$ cat src/rtl/i2s_slave_rx.sv
// i2s_slave_rx: oversampled I2S slave receiver delivering L/R pairs on valid/ready; define I2S_RX_LJ_EN for left-justified framing
module i2s_slave_rx #(
  parameter int d_width = 24,
  parameter int sclk_ws_ratio = 64
) (
  input  logic               clk,
  input  logic               reset,
  input  logic               sclk,
  input  logic               ws,
  input  logic               sd,
  input  logic               rx_ready,
  output logic               rx_valid,
  output logic [d_width-1:0] l_data_rx,
  output logic [d_width-1:0] r_data_rx,
  output logic               overrun
);
  localparam int bw = $clog2(sclk_ws_ratio / 2) + 1;
  typedef enum logic {sync_st, run_st} state_t;
  state_t state;
  logic [2:0] sclk_s;
  logic [1:0] ws_s, sd_s;
  logic rise, ws_d, sd_d, ws_prev, l_got, full, pair;
  logic [d_width-1:0] shreg, l_hold, sh_in, word;
  logic [bw-1:0] bitcnt, cnt_in;
  always_comb begin
    full = 32'(bitcnt) >= d_width;
    sh_in = full ? shreg : {shreg[d_width-2:0], sd_d};
    cnt_in = full ? bitcnt : bitcnt + bw'(1);
`ifdef I2S_RX_LJ_EN
    word = shreg << (d_width - 32'(bitcnt));
`else
    word = sh_in << (d_width - 32'(cnt_in));
`endif
    pair = rise && state == run_st && ws_prev && !ws_d && l_got;
  end
  always_ff @(posedge clk) begin
    if (reset) begin
      state <= sync_st;
      sclk_s <= '0;
      ws_s <= '0;
      sd_s <= '0;
      rise <= 1'b0;
      ws_d <= 1'b0;
      sd_d <= 1'b0;
      ws_prev <= 1'b0;
      l_got <= 1'b0;
      shreg <= '0;
      bitcnt <= '0;
      l_hold <= '0;
      rx_valid <= 1'b0;
      l_data_rx <= '0;
      r_data_rx <= '0;
      overrun <= 1'b0;
    end else begin
      sclk_s <= {sclk_s[1:0], sclk};
      ws_s <= {ws_s[0], ws};
      sd_s <= {sd_s[0], sd};
      rise <= sclk_s[1] & ~sclk_s[2];
      ws_d <= ws_s[1];
      sd_d <= sd_s[1];
      if (rx_valid && rx_ready) rx_valid <= 1'b0;
      if (rise) begin
        ws_prev <= ws_d;
        if (state == sync_st) begin
          if (ws_prev && !ws_d) begin
            state <= run_st;
`ifdef I2S_RX_LJ_EN
            shreg <= d_width'(sd_d);
            bitcnt <= bw'(1);
`else
            shreg <= '0;
            bitcnt <= '0;
`endif
          end
        end else if (ws_d == ws_prev) begin
          shreg <= sh_in;
          bitcnt <= cnt_in;
        end else begin
          if (!ws_prev) begin
            l_hold <= word;
            l_got <= 1'b1;
          end
`ifdef I2S_RX_LJ_EN
          shreg <= d_width'(sd_d);
          bitcnt <= bw'(1);
`else
          shreg <= '0;
          bitcnt <= '0;
`endif
        end
      end
      if (pair) begin
        if (!rx_valid || rx_ready) begin
          l_data_rx <= l_hold;
          r_data_rx <= word;
          rx_valid <= 1'b1;
        end else overrun <= 1'b1;
      end
    end
  end
endmodule
$ cat config.mk
export PLATFORM = asap7
export DESIGN_NAME = i2s_slave_rx
export DESIGN_NICKNAME = d
export VERILOG_FILES = /design/src/rtl/i2s_slave_rx.sv
export SDC_FILE = /design/constraint.sdc
export NUM_CORES = 1
export LEC_CHECK = 0
export BUFFER_PORTS_ARGS = -buffer_cell BUFx4_ASAP7_75t_R
export CORE_ASPECT_RATIO = 0.75
export CORE_MARGIN = 2.5
export CORE_UTILIZATION = 65
export CORNER = BC
export DETAILED_ROUTE_END_ITERATION = 10
export PLACE_DENSITY = 0.85
export SLEW_MARGIN = 20
export SYNTH_ARGS = -nofsm -noshare
export SYNTH_HDL_FRONTEND = slang
export SYNTH_SLANG_ARGS = --single-unit
$ cat constraint.sdc
# times in ps, capacitances in fF
create_clock -name clk -period 365 [get_ports clk]
set_input_delay 91.25 -clock clk [delete_from_list [all_inputs] [get_ports clk]]
set_output_delay 91.25 -clock clk [all_outputs]
set_load 3 [all_outputs]
==> run summary, run 1 <==
Status: finished, final reports clean
Die width: 19.2 µm
Max-Cap Viols: 0
Worst skew pair latency: 63 ps
Grt ovf: 0
RSZ-0062 raised after global routing: no
H-tree depth: 4
DRC: 0
HPWL after DPL: 1550 µm
Synthesized area: 97.7 µm²
Row cnt: 38
DR WL/cell: 2.45 µm
Critical Path Fanout Max: 13
Final setup margin: 46.6 ps
Setup Skew: 3.97 ps
Syn-to-layout area delta: 10.2%
Adder-cell area share of the yosys netlist: 0%
Max Slew Vio Count: 0
Final hold slack: 32.3 ps
Io pins: 56
Clock Root Buffer: BUFx4
Layout cell share with drive strength beyond 1: 35.0%
Largest family of logic cells by synthesized area: compound AO/OA/AOI/OAI gates
Leakage: 75.8 nW
Fin crit share: 87.2%
Crit. End Element: flop
Final nets: 789
Critical path class: reg2reg
Setup Total Neg Slack: 0 ps
Ys Warns: 1
Tot GR Track Use: 8.48%
CTS tree: done
CTS Hold Bufs: 0
Compound-cell area share of the yosys netlist: 32.9%
Antenna diodes: 0
Initial drt markers: 325
Startpoint Class: flop
CTS sink count: 117
GP Congestion: 0.680
Die area: 299 µm²
Worst path required time: 413 ps
Clk buf depth: 2
Initial Util: 67.5%
Mean Syn Cell Area: 0.127 µm²
Final core utilization: 74.4%
Die span in y: 15.6 µm
Setup Viol. Count Final: 0
Inserted Clock Buffers: 17
Period minus WS final: 318 ps
CTS clock-pin slew for the worst setup and hold paths: 11 ps
Pin count of the biggest net entering global routing: 43
Peak VDD IR: 4.27 mV
Core Box Area: 145 µm²
First-pass detailed-route iteration total: 4
Slew @ Worst Pin: 171 ps
HP Class: reg2reg
Flop-to-flop setup slack: 47 ps
PostCTS Resize Cnt: 0
XOR/XNOR Fraction of Synth Area: 0%
# port buffers: 55
Final wirelength: 2140 µm
PwrDens: 11,100 mW/mm²
Max Fclk: 3140 MHz
Place WS: 62.7 ps
Vias in the first global route: 6,440
Syn nets: 773
Fin. Hold Viols: 0
Seq/Total Area, Yosys: 34.9%
Yosys cell types: 41
Routed vias/inst: 8.61
Relative slew slack: 46.6%
Critical path arrival: 366 ps
Fill count: 680
Via count: 7,497
First-pass GRT wire length: 3360 µm
Simple-Gate Fraction of Synth Area: 23.0%
Cell count after synthesis: 767
Synth Register Bits: 117
Postcts setup bufs: 0
DRT antenna net count: 0
[routing by layer]
metal  vias up  wire length, µm  GRT usage [%]
M1        2772                -              -
M2        3969              762           20.4
M3         684             1000           15.7
M4          72              339           3.95
M5           0               34           1.35
M6           0                0              0
M7           -                0              0
[registers in the layout (all words and copies together) (netlist names), 2 cells and up]
register   cells
l_hold        24
l_data_rx     24
r_data_rx     24
ws_s           2
bitcnt         6
sd_s           2
shreg         24
sclk_s         3
[layout make-up]
type	count	area (µm²)	share of cell area [%]
clock buffers	26	5.89	5.47
well taps	76	2.22	2.06
clock inverters	5	0.481	0.447
flip-flops and latches	117	34.1	31.7
repair buffers	69	7.07	6.57
multi-input cells	505	54.6	50.7
inverters	73	3.25	3.02
[worst max-delay path, stage by stage, from the launching register on]
cell and delay [ps]:
DFFHQNx1 67, OA21x2 39, OR3x1 39, NAND2x1 37, BUFx3 30, AND3x1 26
AOI21x1 13, OA221x2 36, AOI21x1 10
[layout by cell type, fill, tap and decap left out, types with 3 or more instances in the layout]
master,Yosys,final
OR2x2,12,12
NOR2x1,28,28
AOI21x1,18,18
AND2x2,51,51
AOI22x1,7,7
OAI21x1,7,7
OAI22x1,28,28
BUFx24,0,4
NAND2x1,62,62
AND3x1,40,40
AO21x1,41,41
AO22x1,6,6
OA211x2,71,71
BUFx6f,5,4
AOI211x1,18,18
DFFHQNx1,117,117
AO32x1,15,15
AO221x1,9,9
OR4x1,12,12
INVx1,71,70
AOI221x1,4,4
AND4x1,9,9
INVx3,1,3
BUFx3,8,10
BUFx10,0,16
OR3x1,20,20
BUFx4,0,56
OA21x2,29,29
[stage by stage]
step	total power [mW]	instances	cell area, µm²
2_1_floorplan	0.515	767	97.7
3_3_place_gp	0.517	840	101
3_5_place_dp	0.517	840	101
4_1_cts	1.19	871	108
5_1_grt	1.21	871	108
6_report	1.19	871	108
[logic make-up after synthesis]
group	Yosys count
AND/OR/NAND/NOR	245
AO/OA/AOI/OAI	260
flip-flops	117
buffers and inverters	145
[cell usage after synthesis, drive strengths merged]
| master | n | area share, % |
|---|---|---|
| AO21 | 41 | 3.7 |
| AND5 | 2 | 0.24 |
| AOI221 | 4 | 0.84 |
| AND2 | 51 | 4.6 |
| INV | 73 | 3.3 |
| AOI22 | 7 | 1.0 |
| AOI21 | 18 | 2.1 |
| OR4 | 12 | 1.3 |
| OA21 | 29 | 3.0 |
| OR2 | 12 | 1.1 |
| OR3 | 21 | 1.9 |
| NAND3 | 3 | 0.63 |
| AO22 | 6 | 0.81 |
| OA31 | 1 | 0.22 |
| AOI211 | 18 | 3.2 |
| OA211 | 71 | 8.5 |
| AND3 | 42 | 3.9 |
| AO32 | 15 | 1.8 |
| NOR3 | 1 | 0.16 |
| OAI21 | 7 | 0.84 |
| AO222 | 1 | 0.18 |
| DFFHQN | 117 | 35 |
| OAI22 | 28 | 4.2 |
| AO211 | 2 | 0.48 |
| OR5 | 1 | 0.12 |
| AND4 | 9 | 0.94 |
| AO221 | 9 | 1.3 |
| BUF | 72 | 5.9 |
| NOR2 | 28 | 2.5 |
| OA22 | 1 | 0.15 |
| OA221 | 2 | 0.48 |
| NAND2 | 63 | 5.7 |
[power by group]
part | switching [mW] | leakage (nW) | total (mW) | internal (mW)
Combinational | 0.0105 | 50.4 | 0.0153 | 0.00479
Clock | 0.222 | 6.08 | 0.690 | 0.467
Sequential | 0.00120 | 19.3 | 0.487 | 0.486
[final timing paths]
path	startpoint	to	cells past startpoint
setup / recovery	bitcnt[5]$_SDFFE_PP0P_	l_hold[21]$_SDFFE_PP0P_	8
hold reg to reg	sclk_s[0]$_SDFF_PP0_	sclk_s[1]$_SDFF_PP0_	1
setup reg to reg	bitcnt[5]$_SDFFE_PP0P_	l_hold[21]$_SDFFE_PP0P_	8
hold / removal	sclk_s[0]$_SDFF_PP0_	sclk_s[1]$_SDFF_PP0_	1
Note: power is estimated with default switching activity, not from simulation.
==> inputs of run 2 (changes only) <==
Settings changed: CORE_UTILIZATION 65 to 61, HOLD_SLACK_MARGIN set to 2.0, PLACE_DENSITY 0.85 to 0.8.
Clock period 365 ps to 361 ps, I/O delays scaled along.
==> run summary, run 2 (synthesis results as in run 1) <==
CTS clock-pin slew for the worst setup and hold paths: 12 ps
Via count: 7,536
# port buffers: 55
Status: finished, final reports clean
Fill count: 729
Grt ovf: 0
Setup Viol. Count Final: 0
Clock Root Buffer: BUFx4
DRT antenna net count: 0
Tot GR Track Use: 8.29%
Die width: 19.6 µm
PwrDens: 11,000 mW/mm²
Vias in the first global route: 6,518
Initial drt markers: 270
Final wirelength: 2170 µm
Max Fclk: 3270 MHz
RSZ-0062 raised after global routing: no
Slew @ Worst Pin: 184 ps
Worst skew pair latency: 65 ps
Peak VDD IR: 6.02 mV
Leakage: 75.8 nW
First-pass detailed-route iteration total: 4
Max Slew Vio Count: 0
Initial Util: 63.9%
PostCTS Resize Cnt: 0
Crit-path cells: NAND2x1 -> OAI21x1 -> NAND2x1 -> BUFx6f -> AND3x1 -> AOI21x1 -> OA221x2 -> AOI21x1
DRC: 0
Setup Total Neg Slack: 0 ps
Postcts setup bufs: 0
Syn-to-layout area delta: 10.5%
Relative slew slack: 42.6%
Setup Skew: 7.50 ps
GP Congestion: 0.660
CP peak stage delay: 73 ps
CTS sink count: 117
HPWL after DPL: 1580 µm
Final Cell Area: 108 µm²
DR WL/cell: 2.48 µm
Critical path class: reg2reg
Period minus WS final: 306 ps
Core Box Area: 153 µm²
First-pass GRT wire length: 3380 µm
Clk buf depth: 2
Die span in y: 16.0 µm
Crit. End Element: flop
Critical path arrival: 354 ps
Row cnt: 39
Pin count of the biggest net entering global routing: 39
Startpoint Class: flop
Fin crit share: 84.7%
Commonest non-fill, non-tap cells in the layout: 117 x DFFHQNx1, 71 x OA211x2, 70 x INVx1, 62 x NAND2x1, 56 x BUFx4
HP Class: reg2reg
Critical Path Fanout Max: 13
Fin. Hold Viols: 0
CTS tree: done
Die area: 313 µm²
Routed vias/inst: 8.59
H-tree depth: 4
Worst path required time: 409 ps
Commonest non-fill, non-tap cell in the layout: DFFHQNx1
Io pins: 56
Inserted Clock Buffers: 17
Layout cell share with drive strength beyond 1: 35.3%
Antenna diodes: 0
Worst path slowest cell: DFFHQNx1
DP Area: 102 µm²
Total Power: 1.18 mW
Top delay family on crit path: simple AND/OR/NAND/NOR gates
Final nets: 792
Max-Cap Viols: 0
CTS Hold Bufs: 0
Buf/Inv on CP: 1
-- run 2: changes by cell type in the layout (fill, tap and decap cells not counted) --
cell,delta
BUFx24,-1
BUFx4f,-1
BUFx12,+1
CKINVDCx5p33,+1
BUFx2,-1
BUFx3,+4
INVx3,+1
INVx5,+2
BUFx6f,-2
-- run 2: metal layers --
| layer | wire length, µm | vias to the layer above | share of wire [%] | global-route usage [%] |
|---|---|---|---|---|
| M3 | 1030 | 665 | 47 | 15.9 |
| M4 | 301 | 85 | 14 | 3.12 |
| M7 | 3 | - | 0.14 | 0 |
| M6 | 7 | 4 | 0.32 | 0 |
| M2 | 794 | 3995 | 37 | 19.5 |
| M1 | - | 2779 | - | - |
| M5 | 37 | 8 | 1.7 | 1.67 |
-- run 2: worst paths after layout --
kind	startpoint	to	slack [ps]	cells after the start
max	bitcnt[0]$_SDFFE_PP0P_	l_hold[21]$_SDFFE_PP0P_	55	8
min	ws_s[1]$_SDFF_PP0_	ws_d$_SDFF_PP0_	31	1
max reg2reg	bitcnt[0]$_SDFFE_PP0P_	l_hold[21]$_SDFFE_PP0P_	55	8
min reg2reg	ws_s[1]$_SDFF_PP0_	ws_d$_SDFF_PP0_	31	1
-- run 2: area by class of cell --
type                       count  area [µm²]  area share (%)
clock buffer                  23        5.26            4.88
clock inverter                 9        1.08            1.00
inverter                      73        3.25            3.01
multi-input combinational    505        54.6            50.6
sequential                   117        34.1            31.6
tap                           78        2.27            2.11
timing repair buffer          72        7.36            6.82
-- run 2: worst register-to-register path, stage delays in order (launching register included) --
cell and delay [ps]:
DFFHQNx1 73, NAND2x1 35, OAI21x1 22, NAND2x1 46, BUFx6f 26, AND3x1 26
AOI21x1 13, OA221x2 36, AOI21x1 10
-- run 2: through the flow --
| stage | worst slack, ps | utilization, % | hold slack, ps | cells |
|---|---|---|---|---|
| 4_1_cts | 66.6 | 70.6 | 32.3 | 877 |
| 2_1_floorplan | 122 | - | 32.8 | 767 |
| 5_1_grt | 49.0 | 70.6 | 33.0 | 877 |
| 3_5_place_dp | 69.5 | 66.4 | 33.4 | 845 |
| 6_report | 55.1 | 70.6 | 31.1 | 877 |
| 3_3_place_gp | 75.7 | 66.3 | 33.1 | 844 |
-- run 2: where the power goes --
| group | internal (mW) | leakage [nW] | switching [mW] |
|---|---|---|---|
| Sequential | 0.491 | 19.3 | 0.00125 |
| Clock | 0.434 | 5.80 | 0.240 |
| Combinational | 0.00516 | 50.7 | 0.0108 |
==> inputs of run 3 (changes only) <==
Settings changed: CORE_UTILIZATION 61 to 55, PLACE_DENSITY 0.8 to 0.77.
Clock period 361 ps to 265 ps, I/O delays scaled along.
==> run summary, run 3 (synthesis results as in run 1) <==
Status: finished, final reports clean
Syn-to-layout area delta: 14.4%
# port buffers: 55
Worst r2r path cells: 8
Max Slew Vio Count: 0
Period minus WS final: 261 ps
DRT antenna net count: 0
Die width: 20.4 µm
Commonest non-fill, non-tap cell in the layout: DFFHQNx1
Antenna diodes: 0
Fin crit share: 98.4%
Critical Path Fanout Max: 9
Max-Cap Viols: 0
Leakage: 81.7 nW
Core Box Area: 174 µm²
Hold path depth: 2
Via count: 7,747
Layout cell share with drive strength beyond 1: 38.9%
CP Launch Point: bitcnt[4]$_SDFFE_PP0P_
Routed vias/inst: 8.33
Relative slew slack: 72.4%
Vias in the first global route: 6,914
DR WL/cell: 2.43 µm
Startpoint Class: flop
Die span in y: 16.5 µm
Initial drt markers: 371
Grt ovf: 0
H-tree depth: 4
Total Power: 1.44 mW
M2 usage: 19.1%
Slew @ Worst Pin: 88.5 ps
Place WS: 7.17 ps
Max Fclk: 3830 MHz
Worst skew pair latency: 63 ps
CTS Hold Bufs: 0
FF/Latch Area: 34.1 µm²
RSZ-0062 raised after global routing: yes
Row cnt: 42
Worst path required time: 316 ps
GP Congestion: 0.665
First-pass detailed-route iteration total: 4
Final nets: 840
M3 Usage GRT: 15.1%
Setup Viol. Count Final: 0
Io pins: 56
Setup Skew: 5.82 ps
Fin. Hold Viols: 0
Inserted Clock Buffers: 17
First-pass GRT wire length: 3530 µm
Final setup margin: 4.23 ps
Final wirelength: 2260 µm
End point of the critical path: r_data_rx[18]$_SDFFE_PP0P_
HPWL after DPL: 1700 µm
Clock Root Buffer: BUFx4
CTS tree: done
DRC: 0
Busiest grt layer: M2
Die area: 337 µm²
GR Util M4: 2.65%
Clk buf depth: 2
Tot GR Track Use: 7.89%
Pin count of the biggest net entering global routing: 37
R2r startpoint: bitcnt[4]$_SDFFE_PP0P_
Critical path arrival: 311 ps
Crit. End Element: flop
Flop-to-flop setup slack: 4 ps
Initial Util: 56.2%
PwrDens: 12,900 mW/mm²
Multi-input combinational cell area: 54.6 µm²
Commonest non-fill, non-tap cells in the layout: 117 x DFFHQNx1, 71 x OA211x2, 70 x INVx1, 62 x NAND2x1, 56 x BUFx4
HP Class: in2reg
CTS sink count: 117
CTS clock-pin slew for the worst setup and hold paths: 12 ps
Peak VDD IR: 7.67 mV
Critical path class: reg2reg
Fill count: 831
Crit Reg-Reg Endpoint: r_data_rx[18]$_SDFFE_PP0P_
## run 3: through the flow
stage / util [%] / area [µm²] / std cells / TNS (ps) / hold WS (ps)
floorplan: - / 97.7 / 767 / 0 / 32.8
global placement: 61.1 / 106 / 898 / 0 / 33.1
detailed placement: 61.1 / 106 / 898 / 0 / 33.3
CTS: 64.1 / 112 / 929 / 0 / 20.0
global route: 64.2 / 112 / 930 / -1.65 / 18.1
finish: 64.2 / 112 / 930 / 0 / 20.4
## run 3: cell type report
cell class / instances / area share, %
multi-input cells: 505 / 48.9
flip-flops and latches: 117 / 30.5
repair buffers: 120 / 10.7
clock buffers: 19 / 3.33
inverters: 73 / 2.91
well taps: 84 / 2.19
clock inverters: 12 / 1.41
## run 3: critical path, cell delays in order (launching register included)
cell and delay (ps):
DFFHQNx1 44, BUFx3 24, OR2x2 26, OR3x2 32, OA211x2 32, OA21x2 22, OR4x1 29, OR3x1 24
NAND3x1 14
## run 3: worst min path at each step
stage | from | to
floorplan | sclk_s[0]$_SDFF_PP0_ | sclk_s[1]$_SDFF_PP0_
global placement | sd_s[1]$_SDFF_PP0_ | sd_d$_SDFF_PP0_
detailed placement | sd_s[1]$_SDFF_PP0_ | sd_d$_SDFF_PP0_
CTS | sclk | sclk_s[0]$_SDFF_PP0_
global route | sclk | sclk_s[0]$_SDFF_PP0_
finish | sclk | sclk_s[0]$_SDFF_PP0_
## run 3: metal layers
layer	wire length, µm	vias up	share of wire (%)
M1	-	2874	-
M2	863	4151	38
M3	1060	653	47
M4	287	69	13
M5	44	0	1.9
M6	0	0	0
M7	0	-	0
## run 3: what timing repair did
item                       CTS  global route
resized for setup            0             1
setup buffers                0             1
setup endpoints to repair    0             1
## run 3: where the power goes
group	switching, mW	leakage [nW]	internal, mW	total, mW
registers	0.00170	19.3	0.669	0.671
logic	0.0149	58.0	0.00757	0.0225
clock network	0.327	4.43	0.423	0.750
total	0.344	81.7	1.10	1.44
